File: src/rtl/led_anim_scheduler.sv
// LED animation scheduler: debounced start/pause, speed-swap and clear buttons
// drive a three-state run FSM and two interval counters, producing
// one-cycle advance strobes for the outer and inner LED channels.
module led_anim_scheduler #(
    parameter int FAST_PERIOD = 8388608,
    parameter int SLOW_PERIOD = 33554432,
    parameter int DB_CYCLES   = 65536
) (
    input  logic       clk,
    input  logic       rst,
    input  logic       btn_run,
    input  logic       btn_speed,
    input  logic       btn_clear,
    output logic       step_a,
    output logic       step_b,
    output logic       speed,
    output logic       clr,
    output logic [1:0] state
);

    localparam int FW = (FAST_PERIOD > 1) ? $clog2(FAST_PERIOD) : 1;
    localparam int SW = (SLOW_PERIOD > 1) ? $clog2(SLOW_PERIOD) : 1;
    localparam int DW = (DB_CYCLES > 1) ? $clog2(DB_CYCLES) : 1;

    localparam logic [FW-1:0] FAST_LAST = FW'(FAST_PERIOD - 1);
    localparam logic [SW-1:0] SLOW_LAST = SW'(SLOW_PERIOD - 1);
    localparam logic [DW-1:0] DB_LAST   = DW'(DB_CYCLES - 1);

    // Button lane indices within the packed button vectors.
    localparam int B_RUN   = 0;
    localparam int B_SPEED = 1;
    localparam int B_CLEAR = 2;

    typedef enum logic [1:0] {
        ST_IDLE  = 2'b00,
        ST_RUN   = 2'b01,
        ST_PAUSE = 2'b10
    } state_t;

    logic [2:0]    w_btn_raw;
    logic [2:0]    r_sync1;
    logic [2:0]    r_sync2;
    logic [2:0]    r_db_level;
    logic [2:0]    r_db_prev;
    logic [DW-1:0] r_db_cnt [3];
    logic [2:0]    w_press;

    state_t        r_state;
    state_t        w_state_nxt;
    logic          r_speed;
    logic          r_clr;
    logic [FW-1:0] r_fast_cnt;
    logic [SW-1:0] r_slow_cnt;
    logic          w_fast_tick;
    logic          w_slow_tick;

    assign w_btn_raw = {btn_clear, btn_speed, btn_run};

    // Press pulse: high for the one cycle after a debounced level rises.
    assign w_press = r_db_level & ~r_db_prev;

    // Two-flop synchronizer for the raw asynchronous buttons.
    always_ff @(posedge clk or posedge rst) begin
        if (rst) begin
            r_sync1 <= 3'b000;
            r_sync2 <= 3'b000;
        end else begin
            r_sync1 <= w_btn_raw;
            r_sync2 <= r_sync1;
        end
    end

    // Debounce: accept a new level after DB_CYCLES consecutive disagreeing cycles.
    always_ff @(posedge clk or posedge rst) begin
        if (rst) begin
            r_db_level <= 3'b000;
            r_db_prev  <= 3'b000;
            for (int i = 0; i < 3; i++) begin
                r_db_cnt[i] <= '0;
            end
        end else begin
            r_db_prev <= r_db_level;
            for (int i = 0; i < 3; i++) begin
                if (r_sync2[i] != r_db_level[i]) begin
                    if (r_db_cnt[i] == DB_LAST) begin
                        r_db_level[i] <= r_sync2[i];
                        r_db_cnt[i]   <= '0;
                    end else begin
                        r_db_cnt[i] <= r_db_cnt[i] + DW'(1);
                    end
                end else begin
                    r_db_cnt[i] <= '0;
                end
            end
        end
    end

    // Next-state logic: clear wins over run; run toggles RUN/PAUSE.
    always_comb begin
        w_state_nxt = ST_IDLE;
        if (w_press[B_CLEAR]) begin
            w_state_nxt = ST_IDLE;
        end else begin
            case (r_state)
                ST_IDLE:  w_state_nxt = w_press[B_RUN] ? ST_RUN   : ST_IDLE;
                ST_RUN:   w_state_nxt = w_press[B_RUN] ? ST_PAUSE : ST_RUN;
                ST_PAUSE: w_state_nxt = w_press[B_RUN] ? ST_RUN   : ST_PAUSE;
                default:  w_state_nxt = ST_IDLE;
            endcase
        end
    end

    // State, speed flag and clear strobe registers.
    always_ff @(posedge clk or posedge rst) begin
        if (rst) begin
            r_state <= ST_IDLE;
            r_speed <= 1'b0;
            r_clr   <= 1'b0;
        end else begin
            r_state <= w_state_nxt;
            r_speed <= r_speed ^ w_press[B_SPEED];
            r_clr   <= w_press[B_CLEAR];
        end
    end

    // Interval counters: run in RUN, hold in PAUSE, zero in IDLE or on a speed swap.
    always_ff @(posedge clk or posedge rst) begin
        if (rst) begin
            r_fast_cnt <= '0;
            r_slow_cnt <= '0;
        end else if (w_press[B_SPEED]) begin
            r_fast_cnt <= '0;
            r_slow_cnt <= '0;
        end else begin
            case (r_state)
                ST_RUN: begin
                    r_fast_cnt <= (r_fast_cnt == FAST_LAST) ? '0 : r_fast_cnt + FW'(1);
                    r_slow_cnt <= (r_slow_cnt == SLOW_LAST) ? '0 : r_slow_cnt + SW'(1);
                end
                ST_PAUSE: begin
                    r_fast_cnt <= r_fast_cnt;
                    r_slow_cnt <= r_slow_cnt;
                end
                default: begin
                    r_fast_cnt <= '0;
                    r_slow_cnt <= '0;
                end
            endcase
        end
    end

    assign w_fast_tick = (r_state == ST_RUN) && (r_fast_cnt == FAST_LAST);
    assign w_slow_tick = (r_state == ST_RUN) && (r_slow_cnt == SLOW_LAST);

    // The speed flag swaps which interval drives which channel.
    assign step_a = r_speed ? w_slow_tick : w_fast_tick;
    assign step_b = r_speed ? w_fast_tick : w_slow_tick;
    assign speed  = r_speed;
    assign clr    = r_clr;
    assign state  = r_state;

endmodule

File: config.mk
export PLATFORM = ihp-sg13g2
export DESIGN_NAME = led_anim_scheduler
export DESIGN_NICKNAME = d
export VERILOG_FILES = /design/src/rtl/led_anim_scheduler.sv
export SDC_FILE = /design/constraint.sdc
export NUM_CORES = 1
export LEC_CHECK = 0
export BUFFER_PORTS_ARGS = -buffer_cell sg13g2_buf_2
export CORE_MARGIN = 22
export CORE_UTILIZATION = 30
export CTS_CLUSTER_SIZE = 6
export DETAILED_ROUTE_END_ITERATION = 12
export GPL_ROUTABILITY_DRIVEN = 0
export GPL_TIMING_DRIVEN = 0
export PLACE_DENSITY = 0.51
export SETUP_SLACK_MARGIN = 0.3
export SYNTH_ARGS = -nofsm -noshare
export SYNTH_HDL_FRONTEND = slang
export SYNTH_SLANG_ARGS = --single-unit
File: constraint.sdc
create_clock -name clk -period 7.42 [get_ports clk]
set_clock_uncertainty 0.05 [all_clocks]
set_input_delay 0.742 -clock clk [delete_from_list [all_inputs] [get_ports clk]]
set_output_delay 0.742 -clock clk [all_outputs]
set_load 0.02 [all_outputs]
Yosys cells after proc, flatten, opt, wreduce, memory -nomap -nowiden:

Cells that the tools add are included.
Widths: inputs -> output; s select.

* flip-flop bits (word level): 112
* output and inout bits: 6
* bits of input ports: 5
* word-level logic and storage cells: 58

* equal/unequal tests: 11
* muxes and demuxes: 19
* reduce and logical (&&, ||, !) cells: 6
* bitwise operators: 3
* add/subtract/negate cells: 5

Operator list (number)
* $mux 16: 6
* $mux 25: 2
* $pmux 25 s2: 1
* $add 16x1->16 const B: 3
* $eq 16x16->1 const B: 3
* $mux 23: 2
* $pmux 23 s2: 1
* $add 25x1->25 const B: 1
* $eq 25x25->1 const B: 1
* $add 23x1->23 const B: 1
* $eq 23x23->1 const B: 1
* $mux 2: 3
* $pmux 2 s3: 1
* $reduce_and 2->1: 3
* $and 3x3->3: 1
* $mux 1: 3
* $ne 1x1->1: 3
* $not 3->3: 1
* $eq 2x1->1 const B: 1
* $eq 2x2->1 const B: 1
* $logic_and 1x1->1: 2
* $logic_not 2->1: 1
* $ne 2x2->1 const B: 1
* $xor 1x1->1: 1

Logic depth before layout (Yosys ltp):

Gate-level depths: netlist of the first run.

* word-level depth: 5
* gate-level depth with buffers: 9

Worst setup path after synthesis of the first run:

No wires, ideal clock.

* kind: reg-to-output
* from: reg r_slow_cnt[0]
* to: out step_a
* cell stages (with the launch flop): 9
* data arrival time: 1.067 ns
* path slack: 5.561 ns
* path buffers: 3
* required time: 6.628 ns
* path through: dfrbpq_1 buf_8 and4_1 buf_4 and4_1 buf_8 nand2_1 or4_1 o21ai_1

* word-level cells in the longest chain between the ends: 3

Ends and longest elaborated chain
* from (decl): line 53 `logic [SW-1:0] r_slow_cnt;`
* from (signal assigned): line 138 `r_slow_cnt <= (r_slow_cnt == SLOW_LAST) ? '0 : r_slow_cnt + SW'(1);`
* from (signal assigned): line 142 `r_slow_cnt <= r_slow_cnt;`
* $eq 25x25->1: line 153 `assign w_slow_tick = (r_state == ST_RUN) && (r_slow_cnt == SLOW_LAST);`
* $logic_and 1x1->1: line 153
* $mux 1: line 156 `assign step_a = r_speed ? w_slow_tick : w_fast_tick;`
* to (decl): line 14 `output logic step_a,`

Every way passes these cells.

Final worst setup path of the first run:

* from: reg r_fast_cnt[4]
* to: out step_a

* word-level cells in the longest chain between the ends: 3

Ends and longest elaborated chain
* from (decl): line 52 `logic [FW-1:0] r_fast_cnt;`
* from (signal assigned): line 137 `r_fast_cnt <= (r_fast_cnt == FAST_LAST) ? '0 : r_fast_cnt + FW'(1);`
* from (signal assigned): line 141 `r_fast_cnt <= r_fast_cnt;`
* $eq 23x23->1: line 152 `assign w_fast_tick = (r_state == ST_RUN) && (r_fast_cnt == FAST_LAST);`
* $logic_and 1x1->1: line 152
* $mux 1: line 156

Every way passes these cells.

==> flow_summary.html, run 1 <==
<table>
<tr><th>Metric</th><th>Value</th></tr>
<tr><th colspan="2">Global route</th></tr>
<tr><td>Residual overflow from global routing</td><td>0</td></tr>
<tr><td>Wire length of the first global-routing pass</td><td>23,940 um</td></tr>
<tr><td>Via count of the first global-routing pass</td><td>3,905</td></tr>
<tr><td>Total global routing track utilization</td><td>0.03966</td></tr>
<tr><td>Antenna violations before repair</td><td>0</td></tr>
<tr><td>Pin count of the biggest net entering global routing</td><td>17</td></tr>
<tr><th colspan="2">Yosys</th></tr>
<tr><td>Register area share after synthesis</td><td>0.5634</td></tr>
<tr><td>Synthesized netlist cell count</td><td>530</td></tr>
<tr><td>Area of the mapped netlist</td><td>9738 um2</td></tr>
<tr><td>Post-synthesis register bit count</td><td>112</td></tr>
<tr><td>Proportion of netlist area held by the largest area contributor</td><td>0.5634</td></tr>
<tr><td>Net count of the mapped netlist</td><td>535</td></tr>
<tr><td>Warning count from the yosys run</td><td>1</td></tr>
<tr><td>Multiplexer share of the synthesized area</td><td>0.007453</td></tr>
<tr><td>Compound-Gate Fraction of Synth Area</td><td>0.06223</td></tr>
<tr><td>Fraction of synthesized cell area in xor and xnor cells</td><td>0.1043</td></tr>
<tr><td>Number of different library cells in the post-synthesis netlist</td><td>31</td></tr>
<tr><td>Main area contributors after synthesis</td><td>sg13g2_dfrbpq_1 (56%), sg13g2_xor2_1 (8.0%), sg13g2_nor2_1 (5.8%)</td></tr>
<tr><td>Cell taking the most area after synthesis</td><td>sg13g2_dfrbpq_1</td></tr>
<tr><td>Area fraction in and, or, nand and nor cells after synthesis</td><td>0.2221</td></tr>
<tr><td>Top_reg_cell synth</td><td>sg13g2_dfrbpq_1</td></tr>
<tr><td>Synth Area per Inst</td><td>around 18 um2</td></tr>
<tr><td>Largest family of logic cells by synthesized area</td><td>simple AND/OR/NAND/NOR gates</td></tr>
<tr><th colspan="2">Setup path</th></tr>
<tr><td>Flop-to-flop setup slack</td><td>5.88 ns</td></tr>
<tr><td>Critical Path Source Type</td><td>register</td></tr>
<tr><td>Arrival time of the worst setup path</td><td>around 1.7 ns</td></tr>
<tr><td>Beginning of the critical path</td><td>r_fast_cnt[4]$_DFFE_PP0P_</td></tr>
<tr><td>Reg2reg end</td><td>r_slow_cnt[23]$_DFFE_PP0P_</td></tr>
<tr><td>Critical Path End Type</td><td>output pin</td></tr>
<tr><td>Data required time of the critical path</td><td>6.63 ns</td></tr>
<tr><td>Launching point of the worst reg2reg path</td><td>state[0]$_DFF_PP0_</td></tr>
<tr><td>Cells on worst reg2reg path</td><td>8</td></tr>
<tr><td>Maximum fanout along the worst path</td><td>8</td></tr>
<tr><td>Type of the setup path with the least slack</td><td>reg2out</td></tr>
<tr><th colspan="2">Power</th></tr>
<tr><td>Maximum vdd drop</td><td>between 0.002 and 0.0025 V</td></tr>
<tr><td>Total power</td><td>0.001331 W</td></tr>
<tr><td>Static Leakage</td><td>1378 nW</td></tr>
<tr><td>Pwr per Cell Area</td><td>122.9 nW/um2</td></tr>
<tr><th colspan="2">Floorplan</th></tr>
<tr><td>Die boundary height</td><td>224.2 um</td></tr>
<tr><td>Initial Utilization</td><td>0.3045</td></tr>
<tr><td>Site row count</td><td>47</td></tr>
<tr><td>Die Width</td><td>224.2 um</td></tr>
<tr><td>Core outline area</td><td>approximately 32,000 um2</td></tr>
<tr><td>Inserted tap cell count</td><td>0</td></tr>
<tr><td>DIE AREA</td><td>50,250 um2</td></tr>
<tr><td>Io pins</td><td>11</td></tr>
<tr><th colspan="2">Timing</th></tr>
<tr><td>Final-report setup violation count</td><td>0</td></tr>
<tr><td>Portion of the clock cycle consumed by the worst path in the final layout</td><td>0.3363</td></tr>
<tr><td>Time the final worst path needs with I/O delays and setup</td><td>2.495 ns</td></tr>
<tr><td>RSZ-0062 raised after global routing</td><td>no</td></tr>
<tr><td>Number of max-fanout violations in the final report</td><td>1</td></tr>
<tr><td>Hold violation total from the final report</td><td>0</td></tr>
<tr><td>Hold slack final</td><td>0.1431 ns</td></tr>
<tr><td>Setup TNS</td><td>0 ns</td></tr>
<tr><td>Total count of max-transition violations in the final report</td><td>0</td></tr>
<tr><td>Worst slew pin tran</td><td>0.3441 ns</td></tr>
<tr><td>Fmax achieved</td><td>0.4007 GHz</td></tr>
<tr><td>Relative slew slack</td><td>0.8627</td></tr>
<tr><th colspan="2">Hold path</th></tr>
<tr><td>Hold depth</td><td>0</td></tr>
<tr><td>End point of the worst hold path</td><td>r_sync2[0]$_DFF_PP0_</td></tr>
<tr><td>HP Start</td><td>r_sync1[0]$_DFF_PP0_</td></tr>
<tr><td>Path category of the worst min-delay check</td><td>reg2reg</td></tr>
<tr><th colspan="2">Routing</th></tr>
<tr><td>First-pass iteration count of the detailed router</td><td>6</td></tr>
<tr><td>Average wire per cell in the routed design</td><td>24.28 um</td></tr>
<tr><td>Highest layer used for signal routing</td><td>Metal4</td></tr>
<tr><td>Length of routed Metal3 wiring</td><td>5750 um</td></tr>
<tr><td>Detail Route Antenna Nets</td><td>0</td></tr>
<tr><td>Metal4 routed WL</td><td>between 150 and 200 um</td></tr>
<tr><td>Total routed wirelength</td><td>14,350 um</td></tr>
<tr><td>Iteration-0 DRC Markers</td><td>170</td></tr>
<tr><td>Via count</td><td>around 3,700</td></tr>
<tr><td>Post-route DRC violation count</td><td>0</td></tr>
<tr><td>Drt via density</td><td>approximately 6.3</td></tr>
<tr><td>Metal2 layer wirelength in the final routing</td><td>roughly 8400 um</td></tr>
<tr><th colspan="2">CTS</th></tr>
<tr><td>Number of buffers added by the clock tree synthesis step</td><td>17</td></tr>
<tr><td>Post-CTS repair timing setup buffer count</td><td>0</td></tr>
<tr><td>Number of H-tree levels</td><td>4</td></tr>
<tr><td>Number of buffers added to fix hold violations after cts</td><td>0</td></tr>
<tr><td>Clock slew at the register clock pins of the worst setup and hold paths</td><td>0.03 ns</td></tr>
<tr><td>Clock sink count</td><td>roughly 110</td></tr>
<tr><td>Longest Clk Path Bufs</td><td>2</td></tr>
<tr><td>Clock tree from TritonCTS</td><td>built</td></tr>
<tr><td>Clock latency reported for the late side of the worst-skew pair</td><td>0.30 ns</td></tr>
<tr><td>Number of resized instances in the post-cts repair step</td><td>0</td></tr>
<tr><td>Clock tree root driver cell</td><td>sg13g2_buf_8</td></tr>
<tr><th colspan="2">Layout</th></tr>
<tr><td>Diode count</td><td>0</td></tr>
<tr><td>Area growth, synth to finish</td><td>11.16%</td></tr>
<tr><td>Core Util, Final</td><td>0.3385</td></tr>
<tr><td>Final nets</td><td>598</td></tr>
<tr><td>Proportion of layout cells with a drive suffix above 1</td><td>0.09306</td></tr>
<tr><th colspan="2">Place</th></tr>
<tr><td>Count of buffers from port buffering</td><td>10</td></tr>
<tr><td>HPWL reported at the end of detailed placement</td><td>10,490 um</td></tr>
<tr><th colspan="2">Run</th></tr>
<tr><td>Max-cap check violation count</td><td>0</td></tr>
<tr><th colspan="2">Status</th></tr>
<tr><td>Violated checks</td><td>fanout limit</td></tr>
<tr><td>Run status</td><td>finished with violations</td></tr>
</table>
==> critical path, cell delays in order (launching register included) <==
cell and delay [ns]:
sg13g2_dfrbpq_1 0.23, sg13g2_nand2_1 0.10, sg13g2_nor3_1 0.12, sg13g2_buf_2 0.11, sg13g2_buf_1 0.16, sg13g2_and4_1 0.22, sg13g2_nand3_1 0.18, sg13g2_o21ai_1 0.14
sg13g2_buf_2 0.13
==> logic make-up (layout without fill, tap and decap cells) <==
logic type / Yosys count / in the layout
multiplexers: 4 / 4
AO/OA/AOI/OAI: 64 / 64
buffers and inverters: 39 / 100
XOR/XNOR: 70 / 70
AND/OR/NAND/NOR: 241 / 241
flip-flops: 112 / 112
==> metrics by stage <==
| step | setup WS, ns | cells | instance area (um2) |
|---|---|---|---|
| final | 4.925 | 591 | 10820 |
| after global routing | 4.745 | 591 | 10820 |
| after CTS | 4.890 | 591 | 10820 |
| after detailed placement | 5.220 | 574 | 10080 |
| after global placement | 3.662 | 540 | 9829 |
| after floorplan | 4.498 | 530 | 9738 |
==> area by class of cell <==
class | instances | area [um2]
Clock buffer | 17 | 749.3
Inverter | 7 | 38.10
Fill cell | 2031 | 21150
Buffer | 32 | 355.6
Sequential cell | 112 | 5487
Multi-Input combinational cell | 379 | 3857
Timing Repair Buffer | 44 | 337.5
==> layer usage <==
layer,track usage,vias to the layer above
Metal1,-,2021
Metal2,0.1048,1680
Metal3,0.05903,40
Metal4,0,0
Metal5,0,-
==> cells in the final DEF, fill, tap and decap left out, drive strengths merged <==
master  instances
dfrbpq        112
buf            93
nor2           81
xor2           54
o21ai          40
nand3          40
nand2          39
nand4          26
a21oi          20
xnor2          16
and2           15
and4           15
inv             7
nor3            5
or3             5
nand2b          4
a21o            4
mux2            4
nor2b           4
and3            2
or4             2
nand3b          2
or2             1
==> where the power goes <==
group / total, W / internal (W) / switching [W]
Clock: 0.000489 / 0.000323 / 0.000165
Sequential: 0.000824 / 0.000822 / 0.00000294
Combinational: 0.0000174 / 0.00000481 / 0.0000125
Total: 0.00133 / 0.00115 / 0.000180
==> registers in the layout, indices dropped and copies added (netlist names) <==
name	count
clr	1
r_db_cnt	48
r_db_level	3
r_db_prev	3
r_fast_cnt	23
r_slow_cnt	25
r_sync1	3
r_sync2	3
speed	1
state	2
==> worst max path at each step <==
stage	to	slack, ns	cells past startpoint
finish	step_a	4.92	8
global route	step_a	4.74	8
CTS	step_a	4.89	8
detailed placement	step_a	5.22	8
global placement	r_db_cnt[20]$_DFF_PP0_	3.66	2
floorplan	clr$_DFF_PP0_	4.50	1
==> synth_stat cells (all sizes together) (4+ instances only) <==
master	instances
nand4	26
nor2	81
nand2b	4
nor3	5
buf	32
a21o	4
xor2	54
and4	15
or3	5
dfrbpq	112
a21oi	20
xnor2	16
o21ai	40
nor2b	4
inv	7
and2	15
mux2	4
nand3	40
nand2	39
(Power assumes the default switching activity.)
==> inputs of run 2 (changes only) <==
- PLACE_DENSITY: 0.51 -> 0.53
- clock period: 7.42 -> 2 ns (I/O delays scaled with it)
==> flow_summary.html, run 2 (synthesized netlist as in run 1, its figures left out) <==
<table>
<tr><th>Metric</th><th>Value</th></tr>
<tr><th colspan="2">Status</th></tr>
<tr><td>Run status</td><td>finished with violations (unchanged)</td></tr>
<tr><td>Violated checks</td><td>fanout limit (unchanged)</td></tr>
<tr><th colspan="2">Timing</th></tr>
<tr><td>Number of max-fanout violations in the final report</td><td>1 (unchanged)</td></tr>
<tr><td>Portion of the clock cycle consumed by the worst path in the final layout</td><td>0.8552</td></tr>
<tr><td>Final-report setup violation count</td><td>0 (unchanged)</td></tr>
<tr><td>Setup TNS</td><td>0 ns (unchanged)</td></tr>
<tr><td>Relative slew slack</td><td>0.8681 (was 0.8627)</td></tr>
<tr><td>Fmax achieved</td><td>0.5847 GHz</td></tr>
<tr><td>Worst slew pin tran</td><td>0.3307 ns (was 0.3441 ns)</td></tr>
<tr><td>RSZ-0062 raised after global routing</td><td>yes (was no)</td></tr>
<tr><td>Time the final worst path needs with I/O delays and setup</td><td>1.710 ns</td></tr>
<tr><td>Total count of max-transition violations in the final report</td><td>0 (unchanged)</td></tr>
<tr><td>Hold violation total from the final report</td><td>0 (unchanged)</td></tr>
<tr><td>Worst Setup Slack, final</td><td>0.2896 ns (was 4.925 ns)</td></tr>
<tr><td>Hold slack final</td><td>0.1441 ns (was 0.1431 ns)</td></tr>
<tr><th colspan="2">Routing</th></tr>
<tr><td>First-pass iteration count of the detailed router</td><td>4 (was 6)</td></tr>
<tr><td>Iteration-0 DRC Markers</td><td>163 (was 170)</td></tr>
<tr><td>Via count</td><td>3,837 (was 3,741)</td></tr>
<tr><td>Drt via density</td><td>6.239 (was 6.330)</td></tr>
<tr><td>Total routed wirelength</td><td>14,740 um (was 14,350 um)</td></tr>
<tr><td>Detail Route Antenna Nets</td><td>0 (unchanged)</td></tr>
<tr><td>Post-route DRC violation count</td><td>0 (unchanged)</td></tr>
<tr><td>Average wire per cell in the routed design</td><td>23.97 um (was 24.28 um)</td></tr>
<tr><th colspan="2">Power</th></tr>
<tr><td>Maximum vdd drop</td><td>0.003810 V (was 0.002183 V)</td></tr>
<tr><td>Static Leakage</td><td>1363 nW (was 1378 nW)</td></tr>
<tr><td>Total power</td><td>0.004938 W (was 0.001331 W)</td></tr>
<tr><td>Pwr per Cell Area</td><td>444.9 nW/um2 (was 122.9 nW/um2)</td></tr>
<tr><th colspan="2">Setup path</th></tr>
<tr><td>Type of the setup path with the least slack</td><td>reg2out (unchanged)</td></tr>
<tr><td>Reg2reg end</td><td>r_fast_cnt[22]$_DFFE_PP0P_ (was r_slow_cnt[23]$_DFFE_PP0P_)</td></tr>
<tr><td>Arrival time of the worst setup path</td><td>1.46 ns (was 1.70 ns)</td></tr>
<tr><td>Launching point of the worst reg2reg path</td><td>r_fast_cnt[7]$_DFFE_PP0P_ (was state[0]$_DFF_PP0_)</td></tr>
<tr><td>Critical Path Source Type</td><td>register (unchanged)</td></tr>
<tr><td>Maximum fanout along the worst path</td><td>4 (was 8)</td></tr>
<tr><td>Critical path endpoint</td><td>step_a (unchanged)</td></tr>
<tr><td>Cells on worst reg2reg path</td><td>16 (was 8)</td></tr>
<tr><td>Data required time of the critical path</td><td>1.75 ns (was 6.63 ns)</td></tr>
<tr><td>Flop-to-flop setup slack</td><td>0.30 ns (was 5.88 ns)</td></tr>
<tr><td>Critical Path End Type</td><td>output pin (unchanged)</td></tr>
<tr><td>Beginning of the critical path</td><td>r_slow_cnt[2]$_DFFE_PP0P_ (was r_fast_cnt[4]$_DFFE_PP0P_)</td></tr>
<tr><th colspan="2">Run</th></tr>
<tr><td>Max-cap check violation count</td><td>0 (unchanged)</td></tr>
<tr><th colspan="2">Floorplan</th></tr>
<tr><td>Initial Utilization</td><td>0.3045 (unchanged)</td></tr>
<tr><td>DIE AREA</td><td>50,250 um2 (unchanged)</td></tr>
<tr><td>Io pins</td><td>11 (unchanged)</td></tr>
<tr><td>Core outline area</td><td>31,980 um2 (unchanged)</td></tr>
<tr><td>Site row count</td><td>47 (unchanged)</td></tr>
<tr><td>Inserted tap cell count</td><td>0 (unchanged)</td></tr>
<tr><td>Die Width</td><td>224.2 um (unchanged)</td></tr>
<tr><td>Die boundary height</td><td>224.2 um (unchanged)</td></tr>
<tr><th colspan="2">Layout</th></tr>
<tr><td>Core Util, Final</td><td>0.3471 (was 0.3385)</td></tr>
<tr><td>Flip-flop count of the largest register after layout</td><td>48 (unchanged)</td></tr>
<tr><td>Final nets</td><td>622 (was 598)</td></tr>
<tr><td>Filler cell count in the final layout</td><td>2,026 (was 2,031)</td></tr>
<tr><td>Proportion of layout cells with a drive suffix above 1</td><td>0.1203 (was 0.09306)</td></tr>
<tr><td>Commonest non-fill, non-tap cell in the layout</td><td>sg13g2_dfrbpq_1 (unchanged)</td></tr>
<tr><td>Most used cells in the layout excluding fill and tap cells</td><td>sg13g2_dfrbpq_1 (103), sg13g2_nor2_1 (78), sg13g2_buf_1 (62), sg13g2_xor2_1 (54) (was sg13g2_dfrbpq_1 (112), sg13g2_nor2_1 (78), sg13g2_xor2_1 (54), sg13g2_buf_1 (47))</td></tr>
<tr><td>Regs by FF count</td><td>r_db_cnt: 48 flops, r_slow_cnt: 25 flops, r_fast_cnt: 23 flops (unchanged)</td></tr>
<tr><td>Top register by number of flip-flops</td><td>r_db_cnt (unchanged)</td></tr>
<tr><td>Diode count</td><td>0 (unchanged)</td></tr>
<tr><td>Area growth, synth to finish</td><td>13.97% (was 11.16%)</td></tr>
<tr><th colspan="2">CTS</th></tr>
<tr><td>Longest Clk Path Bufs</td><td>2 (unchanged)</td></tr>
<tr><td>Number of buffers added by the clock tree synthesis step</td><td>17 (unchanged)</td></tr>
<tr><td>Clock tree from TritonCTS</td><td>built (unchanged)</td></tr>
<tr><td>Clock slew at the register clock pins of the worst setup and hold paths</td><td>0.03 ns (about the same)</td></tr>
<tr><td>Clock sink count</td><td>112 (unchanged)</td></tr>
<tr><td>Clock tree root driver cell</td><td>sg13g2_buf_8 (unchanged)</td></tr>
<tr><td>Number of H-tree levels</td><td>4 (unchanged)</td></tr>
<tr><td>Clock latency reported for the late side of the worst-skew pair</td><td>0.30 ns (about the same)</td></tr>
<tr><th colspan="2">Global route</th></tr>
<tr><td>Antenna violations before repair</td><td>0 (unchanged)</td></tr>
<tr><td>Pin count of the biggest net entering global routing</td><td>17 (unchanged)</td></tr>
<tr><td>Residual overflow from global routing</td><td>0 (unchanged)</td></tr>
<tr><td>Total global routing track utilization</td><td>0.04040 (was 0.03966)</td></tr>
<tr><td>Wire length of the first global-routing pass</td><td>24,410 um (was 23,940 um)</td></tr>
<tr><td>Via count of the first global-routing pass</td><td>3,985 (was 3,905)</td></tr>
<tr><th colspan="2">Hold path</th></tr>
<tr><td>Path category of the worst min-delay check</td><td>reg2reg (unchanged)</td></tr>
<tr><th colspan="2">Place</th></tr>
<tr><td>Count of buffers from port buffering</td><td>10 (unchanged)</td></tr>
<tr><td>HPWL reported at the end of detailed placement</td><td>10,370 um (was 10,490 um)</td></tr>
<tr><td>Pre-CTS setup slack</td><td>0.3574 ns (was 5.220 ns)</td></tr>
</table>
-- run 2: cell count changes in the layout (fill, tap and decap cells not counted), sizes merged --
| cell | previous run | this run |
|---|---|---|
| dlygate4sd3 | 0 | 3 |
| buf | 93 | 114 |
-- run 2: metal layers --
| metal | global-route usage | routed length, um | up-vias |
|---|---|---|---|
| Metal4 | 0.00008721 | 237 | 0 |
| Metal3 | 0.06011 | 5918 | 44 |
| Metal5 | 0 | 0 | - |
| Metal2 | 0.1068 | 8586 | 1735 |
| Metal1 | - | - | 2058 |
-- run 2: area by class of cell --
type                       instances  area [um2]  share of cell area
sequential                       112        5503              0.4958
multi-input combinational        379        3872              0.3489
clock buffer                      17       749.3             0.06752
timing repair buffer              68       569.7             0.05133
buffer                            32       364.7             0.03286
inverter                           7       39.92            0.003597
-- run 2: what timing repair did --
item / CTS / global route
setup endpoints to repair: 2 / 7
cloned: 0 / 0
gates resized for setup: 14 / 6
hold endpoints to repair: 3 / 0
setup buffers: 13 / 8
hold buffers: 3 / 0
pin swaps: 6 / 4
-- run 2: stage by stage --
stage               instances  area [um2]
global placement          540        9830
finish                    615       11100
floorplan                 530        9740
global route              615       11100
detailed placement        574       10080
CTS                       607       11030
-- run 2: worst max-delay path, cell delays in order (launching register included) --
cell and delay (ns):
sg13g2_dfrbpq_1 0.21, sg13g2_and4_1 0.20, sg13g2_buf_8 0.08, sg13g2_and4_1 0.15
sg13g2_buf_8 0.08, sg13g2_nand2_2 0.05, sg13g2_or4_1 0.21, sg13g2_o21ai_1 0.05
sg13g2_buf_2 0.13
-- run 2: power by group --
part	total, W	internal, W	switching, W
clock network	0.00181	0.00120	0.000612
logic	0.0000679	0.0000211	0.0000467
registers	0.00306	0.00305	0.0000110
-- run 2: worst min-delay path by stage --
stage	startpoint	endpoint	slack, ns	cells after the start
after CTS	r_sync1[0]$_DFF_PP0_	r_sync2[0]$_DFF_PP0_	0.14	0
after global routing	r_sync1[2]$_DFF_PP0_	r_sync2[2]$_DFF_PP0_	0.15	0
after detailed placement	r_sync1[0]$_DFF_PP0_	r_sync2[0]$_DFF_PP0_	0.13	0
after floorplan	r_sync1[0]$_DFF_PP0_	r_sync2[0]$_DFF_PP0_	0.13	0
final	r_sync1[0]$_DFF_PP0_	r_sync2[0]$_DFF_PP0_	0.14	0
after global placement	r_sync1[2]$_DFF_PP0_	r_sync2[2]$_DFF_PP0_	0.14	0
